$ cat src/rtl/dcache_pkg.sv
// Shared types for the direct-mapped write-back data cache.
//   dcachef_t      : byte address split {tag, idx, bytoff}
//   dcache_frame_t : one cache frame {valid, dirty, tag, data}
//   dcache_state_t : controller states
package dcache_pkg;

  localparam int unsigned DTAG_W = 26;
  localparam int unsigned DIDX_W = 4;

  typedef struct packed {
    logic [DTAG_W-1:0] tag;
    logic [DIDX_W-1:0] idx;
    logic [1:0]        bytoff;
  } dcachef_t;

  typedef struct packed {
    logic              valid;
    logic              dirty;
    logic [DTAG_W-1:0] tag;
    logic [31:0]       data;
  } dcache_frame_t;

  typedef enum logic [2:0] {
    IDLE,
    WB,
    ALLOC,
    FLUSH,
    DONE
  } dcache_state_t;

endpackage

$ cat src/rtl/dcache.sv
// Direct-mapped, write-back, write-allocate data cache, one word per frame.
// Ports:
//   CLK, RST               clock, synchronous active-high reset
//   dmemREN/dmemWEN        MEM-stage read/write request (write wins if both)
//   dmemaddr, dmemstore    request byte address and store data
//   halt                   start flushing all dirty frames
//   dhit, dmemload         request satisfied this cycle, load data
//   flushed                flush finished (sticky until RST)
//   dREN/dWEN, daddr,
//   dstore, dload, dwait   memory controller handshake
module dcache
  import dcache_pkg::*;
#(
  parameter int unsigned SETS = 16
) (
  input  logic        CLK,
  input  logic        RST,
  input  logic        dmemREN,
  input  logic        dmemWEN,
  input  logic [31:0] dmemaddr,
  input  logic [31:0] dmemstore,
  input  logic        halt,
  output logic        dhit,
  output logic [31:0] dmemload,
  output logic        flushed,
  output logic        dREN,
  output logic        dWEN,
  output logic [31:0] daddr,
  output logic [31:0] dstore,
  input  logic [31:0] dload,
  input  logic        dwait
);

  dcache_frame_t     frames [SETS];
  dcache_state_t     state, nextState;
  logic [DIDX_W-1:0] flushIdx;

  dcachef_t      reqAddr;
  dcache_frame_t reqFrame;
  dcache_frame_t flushFrame;
  logic          req;
  logic          tagHit;
  logic          wrHit;
  logic          flushStep;
  logic          unusedBits;

  assign reqAddr    = dcachef_t'(dmemaddr);
  assign reqFrame   = frames[reqAddr.idx];
  assign flushFrame = frames[flushIdx];
  assign req        = dmemREN | dmemWEN;
  assign tagHit     = reqFrame.valid && (reqFrame.tag == reqAddr.tag);
  assign unusedBits = ^reqAddr.bytoff;

  always_comb begin
    nextState = state;
    dhit      = 1'b0;
    dmemload  = '0;
    flushed   = 1'b0;
    dREN      = 1'b0;
    dWEN      = 1'b0;
    daddr     = '0;
    dstore    = '0;
    wrHit     = 1'b0;
    flushStep = 1'b0;
    unique case (state)
      IDLE: begin
        // A pending request always goes first; halt is only honoured when idle.
        if (req) begin
          if (tagHit) begin
            dhit  = 1'b1;
            wrHit = dmemWEN;
            if (!dmemWEN) dmemload = reqFrame.data;
          end else if (reqFrame.valid && reqFrame.dirty) begin
            nextState = WB;
          end else begin
            nextState = ALLOC;
          end
        end else if (halt) begin
          nextState = FLUSH;
        end
      end
      WB: begin
        dWEN   = 1'b1;
        daddr  = {reqFrame.tag, reqAddr.idx, 2'b00};
        dstore = reqFrame.data;
        if (!dwait) nextState = ALLOC;
      end
      ALLOC: begin
        dREN  = 1'b1;
        daddr = {dmemaddr[31:2], 2'b00};
        if (!dwait) nextState = IDLE;
      end
      FLUSH: begin
        // Clean frames are skipped in one cycle without touching memory.
        if (flushFrame.valid && flushFrame.dirty) begin
          dWEN      = 1'b1;
          daddr     = {flushFrame.tag, flushIdx, 2'b00};
          dstore    = flushFrame.data;
          flushStep = !dwait;
        end else begin
          flushStep = 1'b1;
        end
        if (flushStep && (flushIdx == DIDX_W'(SETS - 1))) nextState = DONE;
      end
      DONE: begin
        flushed = 1'b1;
      end
      default: nextState = IDLE;
    endcase
  end

  always_ff @(posedge CLK) begin
    if (RST) begin
      state    <= IDLE;
      flushIdx <= '0;
      for (int unsigned i = 0; i < SETS; i++) frames[i] <= '0;
    end else begin
      state <= nextState;
      if (wrHit) begin
        frames[reqAddr.idx].data  <= dmemstore;
        frames[reqAddr.idx].dirty <= 1'b1;
      end
      if ((state == ALLOC) && !dwait) begin
        frames[reqAddr.idx] <= '{valid: 1'b1, dirty: 1'b0, tag: reqAddr.tag, data: dload};
      end
      if ((state == IDLE) && (nextState == FLUSH)) begin
        flushIdx <= '0;
      end else if (flushStep) begin
        flushIdx                <= flushIdx + 1'b1;
        frames[flushIdx].dirty  <= 1'b0;
      end
    end
  end

endmodule

$ cat config.mk
export PLATFORM = ihp-sg13g2
export DESIGN_NAME = dcache
export DESIGN_NICKNAME = d
export VERILOG_FILES = /design/src/rtl/dcache_pkg.sv /design/src/rtl/dcache.sv
export SDC_FILE = /design/constraint.sdc
export NUM_CORES = 2
export LEC_CHECK = 0
export ABC_AREA = 0
export BUFFER_PORTS_ARGS = -buffer_cell sg13g2_buf_2
export CAP_MARGIN = 10
export CORE_AREA = 22 22 526 529
export DETAILED_ROUTE_END_ITERATION = 8
export DIE_AREA = 0 0 548 551
export GPL_TIMING_DRIVEN = 0
export SLEW_MARGIN = 40
export SYNTH_ARGS = -nofsm -noshare
export SYNTH_HDL_FRONTEND = slang
export SYNTH_SLANG_ARGS = --single-unit
$ cat constraint.sdc
create_clock -name CLK -period 2.88 [get_ports CLK]
set_input_delay 0.432 -clock CLK [delete_from_list [all_inputs] [get_ports CLK]]
set_output_delay 0.432 -clock CLK [all_outputs]
set_load 0.005 [all_outputs]
$ cat ihp-sg13g2_excerpts/config.mk
# Some lines of ihp-sg13g2/config.mk
# A value set with ?= is a default, which the design's own settings replace.
export DONT_USE_CELLS += \
sg13g2_lgcp_1 \
sg13g2_sighold \
sg13g2_slgcp_1 \
sg13g2_dfrbp_2
export IO_PLACER_V ?= Metal2
export IO_PLACER_H ?= Metal3
export MIN_ROUTING_LAYER    ?= Metal2
export MAX_ROUTING_LAYER    ?= Metal5
$ cat ihp-sg13g2_excerpts/tech.lef
# Some lines of ihp-sg13g2/lef/sg13g2_tech.lef
LAYER Metal2
  TYPE ROUTING ;
  DIRECTION VERTICAL ;
  PITCH 0.48 ;
  WIDTH 0.20 ;
END Metal2
LAYER Metal3
  TYPE ROUTING ;
  DIRECTION HORIZONTAL ;
  PITCH 0.42 ;
  WIDTH 0.20 ;
END Metal3
LAYER Metal4
  TYPE ROUTING ;
  DIRECTION VERTICAL ;
  PITCH 0.48 ;
  WIDTH 0.20 ;
END Metal4
LAYER Metal5
  TYPE ROUTING ;
  DIRECTION HORIZONTAL ;
  PITCH 0.42 ;
  WIDTH 0.20 ;
END Metal5
# Some lines of ihp-sg13g2/lef/sg13g2_stdcell.lef
SITE CoreSite
  CLASS CORE ;
  SIZE 0.48 BY 3.78 ;
END CoreSite
$ cat ihp-sg13g2_excerpts/setRC.tcl
# Some lines of ihp-sg13g2/setRC.tcl
# kohm/um and pF/um, for estimates until the routed wires are extracted.
set_layer_rc -layer Metal2 -resistance 2.53519E-03 -capacitance 1.69121E-04
set_layer_rc -layer Metal3 -resistance 1.54329E-03 -capacitance 1.82832E-04
set_layer_rc -layer Metal4 -resistance 6.31424E-04 -capacitance 1.66454E-04
set_layer_rc -layer Metal5 -resistance 6.84051E-04 -capacitance 8.57431E-05
set_wire_rc -signal -resistance 2.07259E-03 -capacitance 1.73072E-04
set_wire_rc -clock -resistance 2.48603E-03 -capacitance 1.44812E-04
$ cat ihp-sg13g2_excerpts/cells.lib
/* An excerpt, not the whole library; the values are those that the flow read. Cells: for some kinds
   of gate, the type with the most total area after synthesis. It also covers part of the worst
   setup path after layout. Delay tables are given for some arcs of that path. Everything else is
   left out. */
/* ihp-sg13g2/lib/sg13g2_stdcell_typ_1p20V_25C.lib */
library (sg13g2_stdcell_typ_1p20V_25C) {
  delay_model : table_lookup;
  capacitive_load_unit (1,pf);
  leakage_power_unit : "1pW";
  time_unit : "1ns";
  voltage_unit : "1V";
  input_threshold_pct_fall : 50;
  input_threshold_pct_rise : 50;
  nom_temperature : 25;
  nom_voltage : 1.2;
  output_threshold_pct_fall : 50;
  output_threshold_pct_rise : 50;
  slew_lower_threshold_pct_fall : 20;
  slew_lower_threshold_pct_rise : 20;
  slew_upper_threshold_pct_fall : 80;
  slew_upper_threshold_pct_rise : 80;
  operating_conditions (sg13g2_stdcell_typ_1p20V_25C) {
    process : 1;
    temperature : 25;
    voltage : 1.2;
  }
  lu_table_template (TIMING_DELAY_7x7ds1) {
    variable_1 : input_net_transition;
    variable_2 : total_output_net_capacitance;
  }
  cell (sg13g2_a221oi_1) {
    area : 14.5152;
    cell_leakage_power : 157.856;
    pin (Y) {
      direction : "output";
      function : "!((A1*A2)+(B1*B2)+C1)";
    }
    pin (A1) {
      direction : "input";
      capacitance : 0.00296655;
    }
    pin (A2) {
      direction : "input";
      capacitance : 0.00300247;
    }
    pin (B1) {
      direction : "input";
      capacitance : 0.00292453;
    }
    pin (B2) {
      direction : "input";
      capacitance : 0.00302059;
    }
    pin (C1) {
      direction : "input";
      capacitance : 0.0028559;
    }
  }
  cell (sg13g2_buf_16) {
    area : 45.36;
    pin (X) {
      direction : "output";
      function : "A";
      timing () {
        related_pin : "A";
        timing_sense : positive_unate;
        timing_type : combinational;
        cell_fall (TIMING_DELAY_7x7ds1) {
          index_1 ("0.0186, 0.0966, 0.174, 0.3294, 0.6408, 1.263, 2.5074");
          index_2 ("0.001, 0.3744, 0.624, 1.0368, 1.728, 2.88, 4.8");
          values ( \
            "0.0631229, 0.12956, 0.165312, 0.223308, 0.320019, 0.480939, 0.749005", \
            "0.100157, 0.167888, 0.203552, 0.261638, 0.358405, 0.519348, 0.78702", \
            "0.124746, 0.194519, 0.230303, 0.288416, 0.385101, 0.546034, 0.813954", \
            "0.160312, 0.234926, 0.270804, 0.328902, 0.425571, 0.586231, 0.854067", \
            "0.208986, 0.292811, 0.329244, 0.386726, 0.482565, 0.643289, 0.910704", \
            "0.26891, 0.367907, 0.406347, 0.464199, 0.560185, 0.719694, 0.985989", \
            "0.346639, 0.465055, 0.50836, 0.569306, 0.66554, 0.826143, 1.0922" \
          );
        }
      }
    }
    pin (A) {
      direction : "input";
      capacitance : 0.0170499;
    }
  }
  cell (sg13g2_dfrbpq_1) {
    area : 48.9888;
    cell_leakage_power : 510.516;
    pin (Q) {
      direction : "output";
      function : "IQ";
    }
    pin (CLK) {
      direction : "input";
      capacitance : 0.00276968;
    }
    pin (D) {
      direction : "input";
      capacitance : 0.00141962;
    }
    pin (RESET_B) {
      direction : "input";
      capacitance : 0.00508666;
    }
    ff (IQ,IQN) {
      clear : "RESET_B'";
      clocked_on : "CLK";
      next_state : "D";
    }
  }
  cell (sg13g2_mux4_1) {
    area : 38.1024;
    cell_leakage_power : 464.975;
    pin (X) {
      direction : "output";
      function : "(A0*(!S0*!S1))+(A1*(S0*!S1))+(A2*(!S0*S1))+(A3*(S0*S1))";
    }
    pin (A0) {
      direction : "input";
      capacitance : 0.0027824;
    }
    pin (A1) {
      direction : "input";
      capacitance : 0.00275974;
    }
    pin (A2) {
      direction : "input";
      capacitance : 0.00278105;
    }
    pin (A3) {
      direction : "input";
      capacitance : 0.00284281;
    }
    pin (S0) {
      direction : "input";
      capacitance : 0.00824878;
    }
    pin (S1) {
      direction : "input";
      capacitance : 0.00501805;
    }
  }
  cell (sg13g2_nand3_1) {
    area : 9.072;
    cell_leakage_power : 87.1848;
    pin (Y) {
      direction : "output";
      function : "!(A*B*C)";
    }
    pin (A) {
      direction : "input";
      capacitance : 0.00287977;
    }
    pin (B) {
      direction : "input";
      capacitance : 0.00300949;
    }
    pin (C) {
      direction : "input";
      capacitance : 0.00297917;
    }
  }
  cell (sg13g2_o21ai_1) {
    area : 9.072;
    cell_leakage_power : 126.64;
    pin (Y) {
      direction : "output";
      function : "!((A1+A2)*B1)";
      timing () {
        related_pin : "A1";
        timing_sense : negative_unate;
        timing_type : combinational;
        cell_fall (TIMING_DELAY_7x7ds1) {
          index_1 ("0.0186, 0.0966, 0.174, 0.3294, 0.6408, 1.263, 2.5074");
          index_2 ("0.001, 0.0234, 0.039, 0.0648, 0.108, 0.18, 0.3");
          values ( \
            "0.0463427, 0.141384, 0.206096, 0.312835, 0.491527, 0.788969, 1.28459", \
            "0.0732122, 0.176555, 0.241735, 0.348663, 0.527427, 0.824863, 1.32033", \
            "0.089886, 0.206298, 0.274053, 0.382101, 0.560917, 0.858647, 1.35448", \
            "0.11147, 0.254549, 0.329951, 0.444608, 0.626838, 0.925009, 1.42063", \
            "0.137592, 0.328458, 0.419869, 0.550991, 0.749079, 1.05726, 1.55546", \
            "0.166737, 0.433131, 0.552685, 0.716619, 0.949946, 1.29328, 1.81636", \
            "0.199399, 0.565233, 0.732938, 0.954609, 1.25187, 1.66783, 2.264" \
          );
        }
      }
    }
    pin (A1) {
      direction : "input";
      capacitance : 0.00337155;
    }
    pin (A2) {
      direction : "input";
      capacitance : 0.0033406;
    }
    pin (B1) {
      direction : "input";
      capacitance : 0.00320963;
    }
  }
  cell (sg13g2_or4_1) {
    area : 14.5152;
    pin (X) {
      direction : "output";
      function : "(A+B+C+D)";
      timing () {
        related_pin : "C";
        timing_sense : positive_unate;
        timing_type : combinational;
        cell_fall (TIMING_DELAY_7x7ds1) {
          index_1 ("0.0186, 0.0966, 0.174, 0.3294, 0.6408, 1.263, 2.5074");
          index_2 ("0.001, 0.0234, 0.039, 0.0648, 0.108, 0.18, 0.3");
          values ( \
            "0.166238, 0.252877, 0.294672, 0.356589, 0.454799, 0.615515, 0.882243", \
            "0.191865, 0.279143, 0.320768, 0.382448, 0.481033, 0.642073, 0.908289", \
            "0.213231, 0.301363, 0.343039, 0.405562, 0.50387, 0.664672, 0.931329", \
            "0.247228, 0.338341, 0.380683, 0.443769, 0.542969, 0.704174, 0.971078", \
            "0.297217, 0.393971, 0.437515, 0.501449, 0.600507, 0.762731, 1.03029", \
            "0.365647, 0.474943, 0.520786, 0.586176, 0.686071, 0.84759, 1.11574", \
            "0.463388, 0.592386, 0.643482, 0.712625, 0.816076, 0.978397, 1.24595" \
          );
        }
      }
    }
    pin (A) {
      direction : "input";
      capacitance : 0.00258785;
    }
    pin (B) {
      direction : "input";
      capacitance : 0.00249715;
    }
    pin (C) {
      direction : "input";
      capacitance : 0.00246439;
    }
    pin (D) {
      direction : "input";
      capacitance : 0.00238229;
    }
  }
}
### Word level (Yosys, flattened, before mapping)

Memory sizes are Yosys's and may differ from the RTL's. A register that Yosys moved wholly into a read port is not among the register bits.
Index checks and enable logic that the tools add are counted.

* register bits after elaboration: 7
* bits in writable memories: 960
* output and inout port bits: 100
* memories: 1

Memories
* frames: depth 16, width 60, rd ports 2, clocked after Yosys merged registers in 1, wr ports 16, line dcache.sv:34 `dcache_frame_t frames [SETS];`

* add/sub/neg operators: 1
* eq/ne operators: 7
* muxes and demuxes: 51
* bitwise logic cells: 3
* reduce and logical (&&, ||, !) cells: 11

Operators by type and width (count)
* $mux W32: 7
* $mux W60: 2
* $reduce_or A60 Y1: 2
* $pmux W32 S3: 1
* $pmux W32 S2: 1
* $eq A26 B26 Y1: 1
* $mux W1: 25
* $mux W3: 8
* $mux W4: 4
* $pmux W3 S5: 1
* $eq A3 B2 Y1 const B: 3
* $logic_and A1 B1 Y1: 6
* $add A4 B1 Y4 const B: 1
* $eq A4 B4 Y1 const B: 1
* $eq A3 B1 Y1 const B: 1
* $eq A3 B3 Y1 const B: 1
* $logic_not A3 Y1: 1
* $or A1 B1 Y1: 3
* $mux W2: 1
* $pmux W1 S2: 1
* $reduce_or A2 Y1: 1
* $logic_not A1 Y1: 1

### Longest topological paths before layout

* depth in word-level cells: 13
* depth in mapped cells: 17

### Worst setup path after synthesis

OpenSTA, ideal clock, no wires.

* path type: input-to-output
* from: input port dmemaddr[4]
* to: output port dmemload[10]
* data arrival time: 2151 ps
* data required time: 2448 ps
* slack: 297 ps
* stages on the path: 15
* path through: buf_8 -> buf_16 -> buf_16 -> mux4_1 -> xor2_1 -> a22oi_1 -> o21ai_1 -> nor4_2 -> nand4_1 -> or4_1 -> buf_2 -> nor4_2 -> buf_4 -> buf_8 -> and2_1

* cells in the longest elaborated chain, start to end: 6
* elaborated cells between the ends (all ways): 7
* classes of those cells: eq/ne (1); mux (4); reduce/logical (1); memory (1)

RTL lines
* start: declaration: line dcache.sv:20 `input logic [31:0] dmemaddr,`
* $mem_v2 Z16 W60 *
* $eq A26 B26 Y1: line dcache.sv:51 `assign tagHit = reqFrame.valid && (reqFrame.tag == reqAddr.tag);`
* $logic_and A1 B1 Y1: line dcache.sv:51
* $mux W32 *: line dcache.sv:69 `if (tagHit) begin`
* $mux W32 *: line dcache.sv:68 `if (req) begin`
* $mux W32 *: line dcache.sv:65 `unique case (state)`
* end: declaration: line dcache.sv:24 `output logic [31:0] dmemload,`

Every way passes the cells marked *; elsewhere a longest branch is shown, timed or not.

### Final worst setup path

* from: input port dmemaddr[4]
* to: output port dmemload[21]

The elaborated chain is that of the path after synthesis.

### Use of the excerpt's cells after synthesis

Cells by type
* dfrbpq_1: count 971, area of all instances 47568.1 µm²
* mux4_1: count 547, area of all instances 20842.0 µm²
* o21ai_1: count 791, area of all instances 7176.0 µm²
* nand3_1: count 692, area of all instances 6277.8 µm²
* a221oi_1: count 231, area of all instances 3353.0 µm²
* buf_16: count 39, area of all instances 1769.0 µm²
* or4_1: count 38, area of all instances 551.6 µm²
* types not in the excerpt (29): count 1961, area of all instances 20845.8 µm²
* all cells: count 5270, area of all instances 108383.3 µm²

### Worst setup path after layout, arc by arc

Extracted parasitics: loads include the wires, and delays are computed at the effective capacitance, not at the whole load.

* path type: input-to-output
* input arrival: 0.4320 ns

Arcs
* buf_8: pins A->X, edge in and out fall->fall, input wire delay 0.0002 ns, input transition 0.0003 ns, load 0.0370 pF, cell delay 0.0668 ns
* buf_16: pins A->X, edge in and out fall->fall, input wire delay 0.0005 ns, input transition 0.0278 ns, load 0.0250 pF, cell delay 0.0717 ns
* buf_16: pins A->X, edge in and out fall->fall, input wire delay 0.0006 ns, input transition 0.0209 ns, load 0.0860 pF, cell delay 0.0783 ns
* buf_16: pins A->X, edge in and out fall->fall, input wire delay 0.0008 ns, input transition 0.0309 ns, load 0.0539 pF, cell delay 0.0779 ns
* buf_16: pins A->X, edge in and out fall->fall, input wire delay 0.0013 ns, input transition 0.0259 ns, load 0.1145 pF, cell delay 0.0823 ns
* buf_16: pins A->X, edge in and out fall->fall, input wire delay 0.0032 ns, input transition 0.0372 ns, load 0.0712 pF, cell delay 0.0838 ns
* mux2_1: pins S->X, edge in and out fall->rise, input wire delay 0.0001 ns, input transition 0.0289 ns, load 0.0165 pF, cell delay 0.1678 ns
* o21ai_1: pins A1->Y, edge in and out rise->fall, input wire delay 0.0003 ns, input transition 0.0813 ns, load 0.0091 pF, cell delay 0.1047 ns
* o21ai_1: pins A1->Y, edge in and out fall->rise, input wire delay 0.0001 ns, input transition 0.0745 ns, load 0.0102 pF, cell delay 0.1526 ns
* mux2_2: pins S->X, edge in and out rise->fall, input wire delay 0.0001 ns, input transition 0.1354 ns, load 0.0340 pF, cell delay 0.2599 ns
* nor4_2: pins A->Y, edge in and out fall->rise, input wire delay 0.0013 ns, input transition 0.0877 ns, load 0.0126 pF, cell delay 0.2034 ns
* nand3_1: pins A->Y, edge in and out rise->fall, input wire delay 0.0001 ns, input transition 0.1652 ns, load 0.0062 pF, cell delay 0.1223 ns
* or4_1: pins C->X, edge in and out fall->fall, input wire delay 0.0001 ns, input transition 0.0951 ns, load 0.0302 pF, cell delay 0.2963 ns
* nor4_2: pins B->Y, edge in and out fall->rise, input wire delay 0.0010 ns, input transition 0.1245 ns, load 0.0130 pF, cell delay 0.2106 ns
* buf_8: pins A->X, edge in and out rise->rise, input wire delay 0.0002 ns, input transition 0.1749 ns, load 0.0731 pF, cell delay 0.1461 ns
* buf_1: pins A->X, edge in and out rise->rise, input wire delay 0.0048 ns, input transition 0.0541 ns, load 0.0205 pF, cell delay 0.1220 ns
* buf_16: pins A->X, edge in and out rise->rise, input wire delay 0.0003 ns, input transition 0.0911 ns, load 0.0389 pF, cell delay 0.0985 ns
* buf_16: pins A->X, edge in and out rise->rise, input wire delay 0.0003 ns, input transition 0.0265 ns, load 0.0434 pF, cell delay 0.0679 ns
* and2_1: pins B->X, edge in and out rise->rise, input wire delay 0.0003 ns, input transition 0.0246 ns, load 0.0062 pF, cell delay 0.0891 ns
* buf_2: pins A->X, edge in and out rise->rise, input wire delay 0.0001 ns, input transition 0.0390 ns, load 0.0100 pF, cell delay 0.0796 ns

* data arrival time: 3.0294 ns
* data required time: 2.4480 ns
* slack: -0.5814 ns

==> results.sh <==
export IMPL_post_synth_cell_area_avg_um2=20.6
export IMPL_worst_slew_pin_transition_ns=0.654
export IMPL_h_tree_depth=5
export IMPL_portBuffers=175
export IMPL_drc_violation_total_after_the_first_tritonroute_iteration=6790
export IMPL_place_gp_congestion=0.558
export IMPL_synth_top_cell_area_share=0.439
export IMPL_worst_hold_class="reg2reg"
export IMPL_critPathCaptureType="primary output"
export IMPL_final_antenna_net_count=0
export IMPL_relative_contribution_of_sequential_cells_to_total_power=0.528
export IMPL_final_layout_size_suffix_gt1_frac=0.162
export IMPL_cts_tree="done"
export IMPL_grt_setup_unrepaired="true"
export IMPL_post_synth_num_cell_types=36
export IMPL_diodes=0
export IMPL_detailed_place_area_um2=121000
export IMPL_critPathMostFrequentCell="sg13g2_buf_16"
export IMPL_portion_of_netlist_area_occupied_by_mux_cells=0.220
export IMPL_cp_cell_instances="buf_8, buf_16, buf_16, buf_16, buf_16, buf_16, mux2_1, o21ai_1, o21ai_1, mux2_2, nor4_2, nand3_1, or4_1, nor4_2, buf_8, buf_1, buf_16, buf_16, and2_1, buf_2"
export IMPL_synth_comb_area_leader="multiplexers"
export IMPL_arrival_worst_endpoint_ns=3.03
export IMPL_cp_top_family="buffers and inverters"
export IMPL_design_internal_power_w=0.0290
export IMPL_fanout_violations=1
export IMPL_final_hold_viol_count=0
export IMPL_power_share_combinational=0.090
export IMPL_cts_num_sinks=971
export IMPL_die_h_um=551
export IMPL_max_clock_freq_mhz=289
export IMPL_postSynthRegisterBits=971
export IMPL_synthTopCellsByArea="sg13g2_dfrbpq_1 (44%), sg13g2_mux4_1 (19%), sg13g2_o21ai_1 (6.6%)"
export IMPL_grt_usage=0.165
export IMPL_floorplan_die_area_um2=302000
export IMPL_slew_headroom=0.739
export IMPL_core_area_um2=253000
export IMPL_std_cell_rows=133
export IMPL_compound_gate_portion_of_the_synthesized_area=0.137
export IMPL_clkLatencyLatePin_ns=0.44
export IMPL_cts_root_buf="sg13g2_buf_16"
export IMPL_grt_pass1_wl_um=531000
export IMPL_leakage_power_summed_over_all_cells_nw=8360
export IMPL_fillers=13300
export IMPL_run_status="complete, but fails checks"
export IMPL_cp_max_fo=8
export IMPL_failed_checks="max-fanout violations, negative setup slack"
export IMPL_cts_clk_slew_worst_paths_ns=0.02
export IMPL_setup_violations_final=472
export IMPL_netSwitchingPower_w=0.00675
export IMPL_ys_dominant_reg_cell="sg13g2_dfrbpq_1"
export IMPL_post_synth_and_or_nand_nor_area_fraction=0.110
export IMPL_pin_count_of_the_biggest_net_entering_global_routing=17
export IMPL_avgRoutedWirePerCell_um=55.1
export IMPL_dp_final_hpwl_um=324000
export IMPL_number_of_tapcells=0
export IMPL_critical_path_max_stage_delay_ns=0.30
export IMPL_p_total_w=0.0357
export IMPL_final_instance_count_excl_fill=7298
export IMPL_timing_setup_critical_path_class="in2out"
export IMPL_fp_dieW_um=548
export IMPL_most_instantiated_library_cell_after_synthesis="sg13g2_dfrbpq_1"
export IMPL_gr_ovfl_total=0
export IMPL_number_of_nets_in_the_layout=7394
export IMPL_finalInstanceArea_um2=136000
export IMPL_finalSetupTns_ns=-46.10
export IMPL_pins_over_slew_limit=0
export IMPL_i_o_pin_cnt=202
export IMPL_drtPass1Iterations=5
export IMPL_crit_path_start_kind="input pin"
export IMPL_vdd_ir_drop_worst_v=0.00893
export IMPL_ys_seq_area_frac=0.439
export IMPL_clock_power_share=0.381
export IMPL_max_cap_viol_count=0
export IMPL_route_final_wire_length_um=402000
export IMPL_fin_worst_skew_ns=0.0207
export IMPL_placed_cells=6995
export IMPL_grt_antenna_before_repair=0
export IMPL_timing_final_ws_setup_ns=-0.581
export IMPL_netlist_instances=5270
export IMPL_number_of_global_route_vias_before_repair=52500
export IMPL_worst_path_buf_inv=11
export IMPL_route_detailed_drc=0
export IMPL_synth_area_leader_cell="sg13g2_dfrbpq_1"
export IMPL_synth_warnings=1
export IMPL_netlist_top_cells_count="sg13g2_dfrbpq_1 (971), sg13g2_o21ai_1 (791), sg13g2_nand3_1 (692)"
export IMPL_synth_xor_xnor_area_share=0.00469
export IMPL_cp_required_ns=2.45
export IMPL_critical_path_slowest_cell="sg13g2_or4_1"
export IMPL_cts_root_to_sink_buffers=4
export IMPL_dr_total_vias=56400
export IMPL_cts_inserted_buffers=171
export IMPL_effective_utilization_at_floorplan=0.428
export IMPL_sw_frac_of_total=0.189
export IMPL_power_per_cell_area_nw_per_um2=263
export IMPL_period_needed_ns=3.46
export IMPL_syn_cell_area_um2=108000
export IMPL_area_growth_pct=25.2
export IMPL_cts_hold_repair_buffers=0
export IMPL_post_route_period_util=1.20
export IMPL_viasPerCell=7.73
-- cell type report --
type	count	area [um2]	share of cell area
plain buffers	780	10400	0.0768
clock buffers	177	8030	0.0592
clock inverters	2	16.3	0.000120
inverters	74	435	0.00321
multi-input cells	3435	51100	0.377
flip-flops and latches	971	47600	0.351
tie cells	973	7060	0.0521
repair buffers	886	11000	0.0809
-- cell families (layout without fill, tap and decap cells) --
group / count (synthesis) / in the layout
compound gates: 1378 / 1378
xor+xnor: 35 / 35
buf+inv: 862 / 1919
flops: 971 / 971
mux: 712 / 712
other cells: 2 / 973
simple gates: 1310 / 1310
-- flip-flops by register name (all words and copies together), names as in the netlist, named ones only --
name and cells:
state 3, frames 960, flushIdx 4
-- worst paths after layout --
check	start	endpoint	slack (ns)	cells after the start
min reg2reg	frames[3][17]	frames[3][17]	0.30	2
max	dmemaddr[4]	dmemload[21]	-0.58	20
min	frames[3][17]	frames[3][17]	0.30	2
max reg2reg	flop	frames[11][42]	0.04	15
-- layout by cell type, fill, tap and decap left out, types with 38 or more instances in the layout --
| cell | Yosys | layout |
|---|---|---|
| sg13g2_nand2_1 | 178 | 172 |
| sg13g2_buf_1 | 385 | 703 |
| sg13g2_o21ai_1 | 791 | 791 |
| sg13g2_buf_16 | 39 | 294 |
| sg13g2_dfrbpq_1 | 971 | 970 |
| sg13g2_buf_8 | 81 | 167 |
| sg13g2_inv_1 | 72 | 71 |
| sg13g2_mux4_1 | 547 | 547 |
| sg13g2_nand3_1 | 692 | 692 |
| sg13g2_mux2_1 | 165 | 162 |
| sg13g2_or2_1 | 46 | 46 |
| sg13g2_buf_4 | 59 | 162 |
| sg13g2_a221oi_1 | 231 | 231 |
| sg13g2_tiehi | 1 | 971 |
| sg13g2_a21o_1 | 245 | 245 |
| sg13g2_nor2_1 | 90 | 84 |
| sg13g2_a22oi_1 | 92 | 92 |
| sg13g2_or4_1 | 38 | 38 |
| sg13g2_buf_2 | 224 | 517 |
| sg13g2_and2_1 | 124 | 121 |
-- stage by stage --
| stage | worst slack (ns) | hold slack, ns | util |
|---|---|---|---|
| after floorplan | 0.297 | 0.276 | - |
| after global placement | -0.942 | 0.285 | 0.462 |
| after detailed placement | -3.15 | 0.292 | 0.479 |
| after CTS | -0.495 | 0.208 | 0.526 |
| after global routing | -0.621 | 0.220 | 0.536 |
| final | -0.581 | 0.301 | 0.536 |
-- layer usage --
| metal | share of wire | up-vias | track usage | wire, um |
|---|---|---|---|---|
| Metal4 | 0.15 | 323 | 0.0511 | 59600 |
| Metal3 | 0.42 | 4599 | 0.252 | 167000 |
| Metal5 | 0.011 | - | 0.00217 | 4300 |
| Metal1 | - | 24500 | - | - |
| Metal2 | 0.43 | 27000 | 0.371 | 171000 |
-- worst register-to-register path: cells and delay by family, from the launching register on --
family | cells | stage delay [ns]
buffers and inverters | 8 | 1.42
multiplexers | 2 | 0.45
AND/OR/NAND/NOR | 3 | 0.36
AO/OA/AOI/OAI | 2 | 0.26
flip-flops | 1 | 0.20
-- what timing repair did --
item                       in CTS  in global routing
cloned                          0                  0
setup buffers                  72                 69
pin swaps                      66                 68
gates resized for setup       578                296
setup endpoints to repair    1046                891
-- power groups by stage --
stage                     logic [W]  registers, W  clock network, W
final                       0.00323        0.0189            0.0136
after global placement      0.00264        0.0190                 0
after floorplan             0.00174        0.0189                 0
after detailed placement    0.00288        0.0190                 0
after global routing        0.00335        0.0189            0.0140
after CTS                   0.00305        0.0189            0.0135
Note: power is estimated with default switching activity, not from simulation.
